[src/rtl/card_deal_scheduler.sv]
// Round-robin arbiter sharing one card generator between player, split and dealer hands.
// Each grant pulses gen_on once, waits GEN_LAT cycles, then returns one or two captured cards.
module card_deal_scheduler #(
   parameter int GEN_LAT = 1,
   parameter int CARD_W  = 4
) (
   input  logic              clk,
   input  logic              reset,
   input  logic [2:0]        req,
   input  logic [2:0]        pair,
   input  logic              hold,
   input  logic              round_clr,
   output logic [2:0]        gnt,
   output logic              gen_on,
   input  logic [CARD_W-1:0] gen_card1,
   input  logic [CARD_W-1:0] gen_card2,
   output logic [2:0]        card_valid,
   output logic [CARD_W-1:0] card_a,
   output logic [CARD_W-1:0] card_b,
   output logic              busy,
   output logic [7:0]        deal_count
);

   typedef enum logic [1:0] {IDLE, ISSUE, WAIT, DELIVER} state_t;

   state_t            state_reg, state_next;
   logic [1:0]        last_reg, last_next;
   logic [1:0]        win_reg, win_next;
   logic              pair_l_reg, pair_l_next;
   logic [3:0]        cnt_reg, cnt_next;
   logic [2:0]        gnt_reg, gnt_next;
   logic              gen_on_reg, gen_on_next;
   logic [2:0]        cv_reg, cv_next;
   logic [CARD_W-1:0] card_a_reg, card_a_next;
   logic [CARD_W-1:0] card_b_reg, card_b_next;
   logic              busy_reg, busy_next;
   logic [7:0]        count_reg, count_next;

   // cand[0] is the highest-priority requester: the one just after the last winner
   logic [1:0] cand [3];
   generate
      for (genvar gi = 0; gi < 3; gi++) begin : g_rot
         logic [2:0] rot_sum;
         assign rot_sum  = {1'b0, last_reg} + 3'(gi + 1);
         assign cand[gi] = (rot_sum >= 3'd3) ? 2'(rot_sum - 3'd3) : rot_sum[1:0];
      end
   endgenerate

   logic [1:0] win_idx;
   always_comb begin
      win_idx = 2'd0;
      for (int k = 2; k >= 0; k--) begin
         if (req[cand[k]]) win_idx = cand[k];
      end
   end

   always_comb begin
      state_next  = state_reg;
      last_next   = last_reg;
      win_next    = win_reg;
      pair_l_next = pair_l_reg;
      cnt_next    = cnt_reg;
      gnt_next    = 3'b000;
      gen_on_next = 1'b0;
      cv_next     = 3'b000;
      card_a_next = card_a_reg;
      card_b_next = card_b_reg;
      count_next  = count_reg;
      case (state_reg)
         IDLE: begin
            if (!hold && (req != 3'b000)) begin
               win_next    = win_idx;
               pair_l_next = pair[win_idx];
               gnt_next    = 3'b001 << win_idx;
               gen_on_next = 1'b1;
               state_next  = ISSUE;
            end
         end
         ISSUE: begin
            cnt_next   = 4'(GEN_LAT);
            state_next = WAIT;
         end
         WAIT: begin
            cnt_next = cnt_reg - 4'd1;
            if (cnt_reg == 4'd1) begin
               card_a_next = gen_card1;
               card_b_next = pair_l_reg ? gen_card2 : '0;
               cv_next     = 3'b001 << win_reg;
               state_next  = DELIVER;
            end
         end
         DELIVER: begin
            last_next  = win_reg;
            count_next = count_reg + (pair_l_reg ? 8'd2 : 8'd1);
            state_next = IDLE;
         end
         default: state_next = IDLE;
      endcase
      // A round clear overrides a coincident delivery update
      if (round_clr) begin
         count_next = 8'd0;
         last_next  = 2'd2;
      end
      busy_next = (state_next != IDLE);
   end

   always_ff @(posedge clk) begin
      if (reset) begin
         state_reg  <= IDLE;
         last_reg   <= 2'd2;
         win_reg    <= 2'd0;
         pair_l_reg <= 1'b0;
         cnt_reg    <= 4'd0;
         gnt_reg    <= 3'b000;
         gen_on_reg <= 1'b0;
         cv_reg     <= 3'b000;
         card_a_reg <= '0;
         card_b_reg <= '0;
         busy_reg   <= 1'b0;
         count_reg  <= 8'd0;
      end else begin
         state_reg  <= state_next;
         last_reg   <= last_next;
         win_reg    <= win_next;
         pair_l_reg <= pair_l_next;
         cnt_reg    <= cnt_next;
         gnt_reg    <= gnt_next;
         gen_on_reg <= gen_on_next;
         cv_reg     <= cv_next;
         card_a_reg <= card_a_next;
         card_b_reg <= card_b_next;
         busy_reg   <= busy_next;
         count_reg  <= count_next;
      end
   end

   assign gnt        = gnt_reg;
   assign gen_on     = gen_on_reg;
   assign card_valid = cv_reg;
   assign card_a     = card_a_reg;
   assign card_b     = card_b_reg;
   assign busy       = busy_reg;
   assign deal_count = count_reg;

endmodule

[config.mk]
export PLATFORM = asap7
export DESIGN_NAME = card_deal_scheduler
export DESIGN_NICKNAME = d
export VERILOG_FILES = /design/src/rtl/card_deal_scheduler.sv
export SDC_FILE = /design/constraint.sdc
export NUM_CORES = 1
export LEC_CHECK = 0
export ABC_CLOCK_PERIOD_IN_PS = 258
export BUFFER_PORTS_ARGS = -buffer_cell BUFx2_ASAP7_75t_R
export CAP_MARGIN = 20
export CORE_MARGIN = 2.5
export CORE_UTILIZATION = 25
export CORNER = BC
export DETAILED_ROUTE_END_ITERATION = 10
export GPL_TIMING_DRIVEN = 0
export HOLD_SLACK_MARGIN = 5.0
export PLACE_DENSITY = 0.53
export SYNTH_ARGS = -nofsm -noshare
export SYNTH_HDL_FRONTEND = slang
export SYNTH_SLANG_ARGS = --single-unit
[constraint.sdc]
# times in ps, capacitances in fF
create_clock -name clk -period 258 [get_ports clk]
set_clock_uncertainty 10 [all_clocks]
set_input_delay 77.4 -clock clk [delete_from_list [all_inputs] [get_ports clk]]
set_output_delay 77.4 -clock clk [all_outputs]
set_load 1 [all_outputs]
## Word-level counts from Yosys, hierarchy flattened

Index checks and enable logic that the tools add are counted.
Widths: inputs -> output; s select.

| operators by class | value |
|---|---|
| add/subtract/negate cells | 8 |
| order comparisons | 7 |
| eq/ne operators | 4 |
| shift-type cells | 2 |
| multiplexer cells | 21 |
| bitwise gates (word level) | 4 |
| reductions and logical operators | 12 |

Operator list:

| cell | count |
|---|---|
| $mux 2 | 9 |
| $lt 2x3->1 const B | 4 |
| $ge 3x2->1 const B | 3 |
| $add 8x2->8 | 1 |
| $bmux 1 s2 | 4 |
| $pmux 2 s4 | 1 |
| $pmux 4 s2 | 1 |
| $add 2x2->3 const B | 2 |
| $reduce_or 3->1 | 2 |
| $shl 1x2->3 const A | 2 |
| $sub 2x2->2 const B | 3 |
| $mux 1 | 5 |
| $eq 2x2->1 const B | 2 |
| $eq 4x1->1 const B | 1 |
| $mux 4 | 1 |
| $not 1->1 | 4 |
| $reduce_and 2->1 | 2 |
| $reduce_bool 2->1 | 2 |
| $reduce_or 2->1 | 2 |
| $sub 4x1->4 const B | 1 |
| $add 2x1->3 const B | 1 |
| $reduce_bool 3->1 | 1 |
| $eq 2x1->1 const B | 1 |
| $logic_not 2->1 | 1 |
| other kinds (2) | 2 |

| storage, ports and cells | value |
|---|---|
| bits in registers | 35 |
| bits of input ports | 18 |
| output and inout port bits | 24 |
| word-level logic and storage cells | 70 |

## Logic depth before layout (Yosys ltp)

Gate-level depths: netlist (run 1).

| logic depth | value |
|---|---|
| depth after elaboration | 10 |
| depth in mapped cells | 6 |
| gate-level depth less buffers | 5 |

## Least setup slack after synthesis (run 1)

OpenSTA, ideal clock, no wires.

| path | value |
|---|---|
| path kind | register -> register |
| start | register state_reg[0] |
| end | register count_reg[7] (netlist: deal_count[7]) |
| setup time | 15.0 ps |
| arrival time | 175.4 ps |
| data required time | 233.0 ps |
| path slack | 57.7 ps |
| stages on the path, launching flop included | 7 |
| buffers on the path | 1 |
| period minus slack after synthesis | 200.3 ps |
| path through | DFFHQNx1 -> BUFx6f -> OR2x6 -> OR4x1 -> OR5x1 -> XNOR2x1 -> AND2x4 |

| between the ends | value |
|---|---|
| word-level cells in the longest chain between the ends | 1 |

RTL lines:

| what | line | source |
|---|---|---|
| start: declaration | 26 | `state_t state_reg, state_next;` |
| start signal: assignment | 122 | `state_reg <= state_next;` |
| $eq 2x2->1 | 69 | `case (state_reg)` |
| end signal: assignment | 133 | `count_reg <= count_next;` |
| end: declaration | 37 | `logic [7:0] count_reg, count_next;` |

Every way passes these cells.
A chain may end at the register's enable or synchronous reset.

## Final worst setup path (run 1)

Ends and elaborated chain as after synthesis.

==> flow_summary.json, run 1 <==
{
  "synth_warnings": 1,
  "final_nets": 244,
  "totalNegativeSetupSlack_ps": 0,
  "rsz_0062_raised_after_global_routing": "no",
  "totalWireLength_um": 462,
  "top_layer_used": "M5",
  "synthDistinctLibCells": 30,
  "synth_fp_nets": 196,
  "final_layout_size_suffix_gt1_frac": 0.4185,
  "cts_buffers": 5,
  "transition_time_at_the_pin_with_the_least_slew_margin_ps": 55.63,
  "area_growth_pct": 26.66,
  "maxCapViolCount": 0,
  "worstPathRequired_ps": 279,
  "postSynthRegisterBits": 35,
  "max_slew_margin": 0.8262,
  "insertion_delay_to_the_later_sink_of_the_worst_skew_pair_ps": 40,
  "power.static_leakage_nw": 18.66,
  "cts.hold.buffers_added": 0,
  "pin_count_of_the_biggest_net_entering_global_routing": 12,
  "timing_max_transition_violations_final": 0,
  "drtAntennaViolNets": 0,
  "outcome": "finished clean",
  "synth.cell_area_um2": 22.80,
  "setup_viol": 0,
  "syn-mean-instance-area_um2": 0.1281,
  "crit_fanout": 10,
  "cts.sink_count": 35,
  "dp.final_hpwl_um": 378.2,
  "maxClockFrequency_mhz": 4810,
  "port_buffers": 41,
  "report.final.hold_viol_count": 0,
  "die-area_um2": 211.7,
  "worst_vdd_drop_uv": 4759,
  "postCtsResizedCells": 0,
  "floorplan.die.height_um": 14.55,
  "placement.cell_area_um2": 27.77,
  "num_antenna_cells": 0,
  "wire_length_of_the_first_global_routing_pass_um": 743,
  "count_of_vias_placed_by_the_detailed_router": 1516,
  "clk_transition_reported_paths_ps": 25,
  "layout_min_cycle_time_ps": 207.9,
  "postSynthCellCount": 178,
  "clock_tree.htree_level_count": 2,
  "ys_seq_area_frac": 0.4476,
  "wirelength_m2_um": 181,
  "gpl.final_weighted_congestion": 0.5339,
  "largest_reg_flops": 8,
  "most-common-layout-cells": "49 x BUFx2, 38 x INVx1, 35 x DFFHQNx1",
  "fin_crit_sh": 0.8058,
  "drt_iter0_markers": 34,
  "m3_length_um": 198,
  "cts_tree": "done",
  "hold_path_class": "flip-flop to flip-flop",
  "pwr_density_cell_nw_per_um2": 16550,
  "slowest_stage": "OR5x1",
  "core_area_um2": 87.25,
  "die_w_um": 14.55,
  "timing.critical_path.slowest_cell_delay_ps": 42,
  "cpLargestDelayFamily": "simple AND/OR/NAND/NOR gates",
  "sequence_of_cells_on_the_critical_path": "BUFx6f > OR2x6 > OR4x1 > OR5x1 > XNOR2x1 > AND2x4",
  "critical_path.n_buffers_inverters": 1,
  "clk_root_buffer_cell": "BUFx2",
  "routedWlPerCell_um": 1.566,
  "layout.cell_area.non_filler_um2": 28.88,
  "dr_wl_m4_um": 52,
  "worstSetupStartpointType": "flip-flop",
  "dominantRegCellSynth": "DFFHQNx1",
  "layout.cells.most_common": "BUFx2",
  "setup.reg_to_reg.worst_slack_ps": 50,
  "placementRows": 34,
  "timing_worst_setup_path_type": "flip-flop to flip-flop",
  "detail_route.first_pass.iterations": 4,
  "cp_data_arrival_time_ps": 229,
  "worst_case_clock_buffer_depth": 2,
  "ios": 42,
  "postCtsSetupBuffers": 0,
  "cp-end-kind": "flip-flop",
  "grt_overflow_total": 0,
  "synth_async_sr_flop_share": 0,
  "initial_utilization": 0.2614,
  "vias_in_the_first_global_route": 1565,
  "gr-usage-all-layers": 0.02749,
  "route.detailed.vias_per_inst": 5.139,
  "drc_errors": 0
}
[routing by layer]
layer	vias up	global-route usage
M4	29	0.02086
M7	-	0
M1	669	-
M2	759	0.05299
M6	0	0
M5	0	0.01555
M3	59	0.04706
[synthesized netlist by cell type, types with 2 or more instances]
cell	n	share of area
INVx1	38	0.073
DFFHQNx1	35	0.45
AND3x1	19	0.073
AND2x2	16	0.061
OA211x2	8	0.041
OR3x1	8	0.031
NAND2x1	7	0.027
OA21x2	6	0.027
OR2x2	6	0.023
AO21x1	4	0.015
OAI21x1	4	0.020
NOR2x1	3	0.012
NOR3x1	3	0.021
BUFx2	2	0.0064
BUFx6f	2	0.013
XNOR2x1	2	0.015
XOR2x2	2	0.014
[area by class of cell]
| type | count | area [µm²] |
|---|---|---|
| buffer | 4 | 0.4374 |
| inverter | 38 | 1.662 |
| multi-input combinational | 101 | 10.50 |
| tap | 68 | 1.983 |
| timing repair buffer | 41 | 2.989 |
| fill | 441 | 58.36 |
| clock buffer | 8 | 1.108 |
| sequential | 35 | 10.21 |
[path summary, 6_finish.rpt]
check                           from                         end  cells past startpoint
max          state_reg[0]$_SDFF_PP0_  deal_count[7]$_SDFFE_PP0P_                      6
min          win_reg[1]$_SDFFE_PP0P_    card_valid[1]$_SDFF_PP0_                      1
max reg2reg  state_reg[0]$_SDFF_PP0_  deal_count[7]$_SDFFE_PP0P_                      6
min reg2reg  win_reg[1]$_SDFFE_PP0P_    card_valid[1]$_SDFF_PP0_                      1
[cells by family after synthesis]
kind of cell | Yosys count | synth area share
buffers and inverters | 42 | 0.09207
AND/OR/NAND/NOR | 68 | 0.2826
flip-flops | 35 | 0.4476
AO/OA/AOI/OAI | 28 | 0.1413
XOR/XNOR | 5 | 0.03645
[through the flow]
step                setup slack, ps  power [mW]  instances  hold WS, ps  utilization
finish                        50.10      0.4781        295        35.32       0.3310
global route                  45.72      0.4917        295        34.67       0.3310
CTS                           50.99      0.4814        295        35.56       0.3310
detailed placement            39.77      0.3054        287        35.16       0.3183
global placement              40.13      0.3051        287        35.22       0.3183
floorplan                     57.66      0.2885        178        31.82            -
[where the power goes]
group	total [mW]	internal, mW	switching (mW)
Combinational	0.0714	0.0364	0.0349
Clock	0.182	0.108	0.0733
Sequential	0.225	0.218	0.00673
Total	0.478	0.363	0.115
(Power assumes the default switching activity.)
==> inputs of run 2 (changes only) <==
--- a/config.mk
+++ b/config.mk
@@ -5,7 +5,8 @@
 export SDC_FILE = /design/constraint.sdc
 export NUM_CORES = 1
 export LEC_CHECK = 0
-export ABC_CLOCK_PERIOD_IN_PS = 258
+export ABC_AREA = 1
+export ABC_CLOCK_PERIOD_IN_PS = 200
 export BUFFER_PORTS_ARGS = -buffer_cell BUFx2_ASAP7_75t_R
 export CAP_MARGIN = 20
 export CORE_MARGIN = 2.5
==> constraint.sdc (replaced) <==
# times in ps, capacitances in fF
create_clock -name clk -period 200 [get_ports clk]
set_clock_uncertainty 10 [all_clocks]
set_input_delay 60 -clock clk [delete_from_list [all_inputs] [get_ports clk]]
set_output_delay 60 -clock clk [all_outputs]
set_load 1 [all_outputs]
==> run 2 against run 1 <==
Net effect: wire length is 5.6% higher; sequential share of layout area down 0.48 points; critical path type is now flip-flop to output pin; die area is 2.1% higher; register-to-register slack worse by 29 ps; via count rose by 1.8%; count of clock-buffer cells in the layout is 1 lower; combinational power decreased by 3.4%; critical endpoint is now deal_count[0].
==> flow_summary.json, run 2 <==
{
  "core_area_um2": 90.83,
  "worst_case_clock_buffer_depth": 2,
  "crit_fanout": 3,
  "largest_reg_flops": 8,
  "place_inst": 300,
  "finalPower_uw": 529.8,
  "layout_min_cycle_time_ps": 187.6,
  "setup_viol": 0,
  "layout.cells.most_common": "BUFx2",
  "cts.sink_count": 35,
  "initial_utilization": 0.2591,
  "min_delay_endpoint": "cnt_reg[1]$_SDFFE_PP0P_",
  "grt_overflow_total": 0,
  "postCtsSetupBuffers": 0,
  "dr_wl_m4_um": 70,
  "yosysTopAreaCellShare": 0.4337,
  "ios": 42,
  "report.final.hold_viol_count": 0,
  "hold_path_class": "input pin to flip-flop",
  "setup.reg_to_reg.worst_slack_ps": 21,
  "transition_time_at_the_pin_with_the_least_slew_margin_ps": 57.18,
  "critical_path.n_buffers_inverters": 2,
  "placementRows": 35,
  "maxCapViolCount": 0,
  "die-area_um2": 216.1,
  "maxClockFrequency_mhz": 5331,
  "totalNegativeSetupSlack_ps": 0,
  "slowest_stage": "DFFHQNx1",
  "cts_buffers": 5,
  "wire_length_of_the_first_global_routing_pass_um": 770,
  "num_antenna_cells": 0,
  "synth_top_cells_by_area": "DFFHQNx1 43%, INVx1 7.8%, NOR2x1 7.1%",
  "clk_transition_reported_paths_ps": 25,
  "outcome": "finished clean",
  "max_slew_margin": 0.8213,
  "hold_path.startpoint": "reset",
  "cp-end-kind": "output pin",
  "pin_count_of_the_biggest_net_entering_global_routing": 12,
  "most_repeated_cell_in_the_gate_level_netlist_after_synthesis": "INVx1",
  "floorplan.die.height_um": 14.70,
  "clk_root_buffer_cell": "BUFx2",
  "synth_fp_nets": 208,
  "drc_errors": 0,
  "fin_cells": 308,
  "dominantRegCellSynth": "DFFHQNx1",
  "placement.cell_area_um2": 28.49,
  "sequence_of_cells_on_the_critical_path": "INVx1 > BUFx2",
  "worstPathRequired_ps": 130,
  "gpl.final_weighted_congestion": 0.5148,
  "synth_top_cells_by_count": "42 x INVx1, 35 x DFFHQNx1, 19 x NOR2x1, 16 x NAND2x1, 14 x AND3x1",
  "area_growth_pct": 24.41,
  "worstSetupStartpointType": "flip-flop",
  "vias_in_the_first_global_route": 1496,
  "detail_route.first_pass.iterations": 4,
  "worstHoldPathCells": 2,
  "synth_warnings": 1,
  "crit-reg2reg-launch": "last_reg[1]$_SDFFE_PP1P_",
  "synth.cell_area_um2": 23.53,
  "cts.hold.buffers_added": 0,
  "routedWlPerCell_um": 1.584,
  "timing.critical_path.slowest_cell_delay_ps": 48,
  "fin_crit_sh": 0.9379,
  "count_of_vias_placed_by_the_detailed_router": 1544,
  "power.static_leakage_nw": 17.43,
  "timing.hold.ws_ps": 22.90,
  "pwr_density_cell_nw_per_um2": 18100,
  "timing_max_transition_violations_final": 0,
  "dp.final_hpwl_um": 402.2,
  "synthDistinctLibCells": 26,
  "ys_seq_area_frac": 0.4337,
  "drt_iter0_markers": 36,
  "die_w_um": 14.70,
  "worst_r2r_path_depth": 9,
  "totalWireLength_um": 488,
  "postSynthCellCount": 190,
  "clock_tree.htree_level_count": 2,
  "port_buffers": 40,
  "m3_length_um": 197,
  "finish.utilization": 0.3223,
  "synth_top_area_cell": "DFFHQNx1",
  "syn-mean-instance-area_um2": 0.1239,
  "route.detailed.vias_per_inst": 5.013,
  "final_layout_size_suffix_gt1_frac": 0.3487,
  "final_critical_path_setup_slack_ps": 12.42,
  "gr-usage-all-layers": 0.02875,
  "cp_data_arrival_time_ps": 118,
  "wirelength_m2_um": 196,
  "worst_vdd_drop_uv": 3710,
  "final_nets": 255,
  "timing_worst_setup_path_type": "flip-flop to output pin",
  "cts_tree": "done",
  "timing.rr.end": "pair_l_reg$_SDFFE_PP0P_",
  "most-common-layout-cells": "46 x BUFx2, 42 x INVx1, 35 x DFFHQNx1",
  "synth_async_sr_flop_share": 0,
  "rsz_0062_raised_after_global_routing": "no",
  "postCtsResizedCells": 0,
  "insertion_delay_to_the_later_sink_of_the_worst_skew_pair_ps": 39,
  "drtAntennaViolNets": 0,
  "worst_slack_at_placement_ps": 6.162,
  "cpLargestDelayFamily": "flip-flops",
  "layout.cell_area.non_filler_um2": 29.28,
  "postSynthRegisterBits": 35
}
-- run 2: worst register-to-register path: cells and delay by family (launching register included) --
family	cells	stage delay (ps)
compound gates	2	32
simple gates	5	50
buf+inv	2	24
flops	1	55
-- run 2: layout make-up --
cell class                 instances  area, µm²
multi-input combinational        102      10.66
timing repair buffer              40      2.916
fill                             450      61.56
buffer                             3     0.3062
sequential                        35      10.21
clock inverter                     1    0.07290
clock buffer                       7     0.7144
tap                               70      2.041
inverter                          50      2.362
-- run 2: where the power goes --
part | leakage (nW) | internal, mW | switching, mW
logic | 11.1 | 0.0298 | 0.0392
clock network | 0.582 | 0.0821 | 0.0931
registers | 5.70 | 0.277 | 0.00893
-- run 2: kinds of logic after synthesis --
logic type / count (synthesis) / synth area share
buffers and inverters: 53 / 0.1134
AOI/OAI and AO/OA: 37 / 0.1710
and+or+nand+nor: 64 / 0.2745
DFF: 35 / 0.4337
xor gates and xnor gates: 1 / 0.007435
-- run 2: routing by layer --
| layer | GRT usage | share of wire | vias to the layer above |
|---|---|---|---|
| M6 | 0 | 0 | 0 |
| M4 | 0.02474 | 0.14 | 22 |
| M2 | 0.05845 | 0.40 | 767 |
| M5 | 0.01317 | 0.049 | 0 |
| M3 | 0.04704 | 0.40 | 73 |
| M7 | 0 | 0 | - |
| M1 | - | - | 682 |
-- run 2: worst max path at each step --
stage | cells past startpoint | end | slack (ps) | startpoint
after floorplan | 5 | cnt_reg[3]$_SDFFE_PP0P_ | 28 | reset
after global placement | 10 | pair_l_reg$_SDFFE_PP0P_ | 6 | req[1]
after detailed placement | 10 | pair_l_reg$_SDFFE_PP0P_ | 6 | req[1]
after CTS | 2 | deal_count[0] | 10 | deal_count[0]$_SDFFE_PP0P_
after global routing | 2 | deal_count[0] | 6 | deal_count[0]$_SDFFE_PP0P_
final | 2 | deal_count[0] | 12 | deal_count[0]$_SDFFE_PP0P_
==> inputs of run 3 (changes only) <==
--- a/config.mk
+++ b/config.mk
@@ -13,9 +13,8 @@
 export CORE_UTILIZATION = 25
 export CORNER = BC
 export DETAILED_ROUTE_END_ITERATION = 10
-export GPL_TIMING_DRIVEN = 0
 export HOLD_SLACK_MARGIN = 5.0
-export PLACE_DENSITY = 0.53
+export PLACE_DENSITY = 0.45
 export SYNTH_ARGS = -nofsm -noshare
 export SYNTH_HDL_FRONTEND = slang
 export SYNTH_SLANG_ARGS = --single-unit
==> run 3 against run 2 <==
Net effect: utilization about the same; final cell count is the same; first-iteration DRC count down 25%; hold slack gained 1.1 ps; critical endpoint unchanged.
==> flow_summary.json, run 3 (synthesized netlist as in run 2, its figures left out) <==
{
  "cts.sink_count": 35,
  "groute.layer.m2.usage": 0.05384,
  "placementRows": 35,
  "wirelength_m2_um": 186,
  "totalWireLength_um": 484,
  "maxClockFrequency_mhz": 5355,
  "postCtsSetupBuffers": 0,
  "initial_utilization": 0.2591,
  "drc_errors": 0,
  "most-common-layout-cells": "46 x BUFx2, 42 x INVx1, 35 x DFFHQNx1",
  "grt_overflow_total": 0,
  "clock_tree.htree_level_count": 2,
  "drt_iter0_markers": 27,
  "cpLargestDelayFamily": "flip-flops",
  "detail_route.first_pass.iterations": 4,
  "num_antenna_cells": 0,
  "die-area_um2": 216.1,
  "postCtsResizedCells": 0,
  "max_slew_margin": 0.8075,
  "sequence_of_cells_on_the_critical_path": "INVx1 > BUFx2",
  "place_inst": 301,
  "cts.hold.buffers_added": 0,
  "rsz_0062_raised_after_global_routing": "no",
  "cts_buffers": 5,
  "clk_transition_reported_paths_ps": 24,
  "port_buffers": 41,
  "wire_length_of_the_first_global_routing_pass_um": 763,
  "outcome": "finished clean",
  "largest_reg_flops": 8,
  "worst_slack_at_placement_ps": 7.365,
  "gr-usage-all-layers": 0.02852,
  "dr_wl_m4_um": 64,
  "fin_cells": 308,
  "n_fill_cell": 460,
  "final_critical_path_setup_slack_ps": 13.25,
  "report.final.hold_viol_count": 0,
  "clk_root_buffer_cell": "BUFx2",
  "hold_path_class": "input pin to flip-flop",
  "gpl.final_weighted_congestion": 0.5225,
  "register_area_um2": 10.21,
  "most_used_layer_global_route": "M2",
  "drtAntennaViolNets": 0,
  "vias_in_the_first_global_route": 1541,
  "final_nets": 256,
  "core_area_um2": 90.83,
  "layout.cells.most_common": "BUFx2",
  "fin_crit_sh": 0.9338,
  "totalNegativeSetupSlack_ps": 0,
  "pin_count_of_the_biggest_net_entering_global_routing": 11,
  "timing.hold.ws_ps": 23.99,
  "insertion_delay_to_the_later_sink_of_the_worst_skew_pair_ps": 38,
  "timing.critical_path.slowest_cell_delay_ps": 47,
  "transition_time_at_the_pin_with_the_least_slew_margin_ps": 61.61,
  "worstPathRequired_ps": 130,
  "routedWlPerCell_um": 1.571,
  "crit_fanout": 3,
  "slowest_stage": "DFFHQNx1",
  "layout_min_cycle_time_ps": 186.8,
  "critical_path.n_buffers_inverters": 2,
  "maxCapViolCount": 0,
  "global_route_m3_utilization": 0.04872,
  "count_of_vias_placed_by_the_detailed_router": 1555,
  "setup_viol": 0,
  "cp_data_arrival_time_ps": 117,
  "route.detailed.vias_per_inst": 5.049,
  "area_growth_pct": 24.23,
  "floorplan.die.height_um": 14.70,
  "worstSetupStartpointType": "flip-flop",
  "timing_max_transition_violations_final": 0,
  "final_layout_size_suffix_gt1_frac": 0.3487,
  "m3_length_um": 206,
  "timing_worst_setup_path_type": "flip-flop to output pin",
  "ios": 42,
  "dp.final_hpwl_um": 398.2,
  "worst_case_clock_buffer_depth": 2,
  "grt_use_m4": 0.02622,
  "power.static_leakage_nw": 17.22,
  "pwr_density_cell_nw_per_um2": 17890,
  "multi_input_area_um2": 10.66,
  "die_w_um": 14.70,
  "finalPower_uw": 523.0,
  "worst_vdd_drop_uv": 4828,
  "cts_tree": "done",
  "cp-end-kind": "output pin"
}
[run 3: area by class of cell]
| type | instances | area share |
|---|---|---|
| multi-input cells | 102 | 0.3646 |
| clock buffers | 7 | 0.02444 |
| well taps | 70 | 0.06983 |
| inverters | 50 | 0.08080 |
| repair buffers | 44 | 0.1112 |
| flip-flops and latches | 35 | 0.3491 |
[run 3: where the power goes]
part	internal [mW]	switching, mW	total [mW]
Sequential	0.277	0.00939	0.286
Clock	0.0794	0.0878	0.167
Combinational	0.0307	0.0391	0.0699
[run 3: final timing paths]
path | endpoint | slack, ps | cells past startpoint | from
min | card_a[0]$_SDFFE_PP0P_ | 24 | 2 | gen_card1[0]
max reg2reg | gnt[0]$_SDFF_PP0_ | 22 | 5 | last_reg[0]$_SDFFE_PP0P_
max | deal_count[0] | 13 | 2 | deal_count[0]$_SDFFE_PP0P_
min reg2reg | win_reg[1]$_SDFFE_PP0P_ | 31 | 1 | win_reg[1]$_SDFFE_PP0P_
[run 3: layer usage]
metal / vias to the layer above / part of all wire
M1: 683 / -
M2: 781 / 0.38
M3: 66 / 0.43
M4: 25 / 0.13
M5: 0 / 0.056
M6: 0 / 0
M7: - / 0
[run 3: metrics by stage]
step / cell area [µm²] / util
after detailed placement: 28.52 / 0.3140
after floorplan: 23.53 / -
final: 29.23 / 0.3218
after global routing: 29.23 / 0.3218
after CTS: 29.23 / 0.3218
after global placement: 28.52 / 0.3140
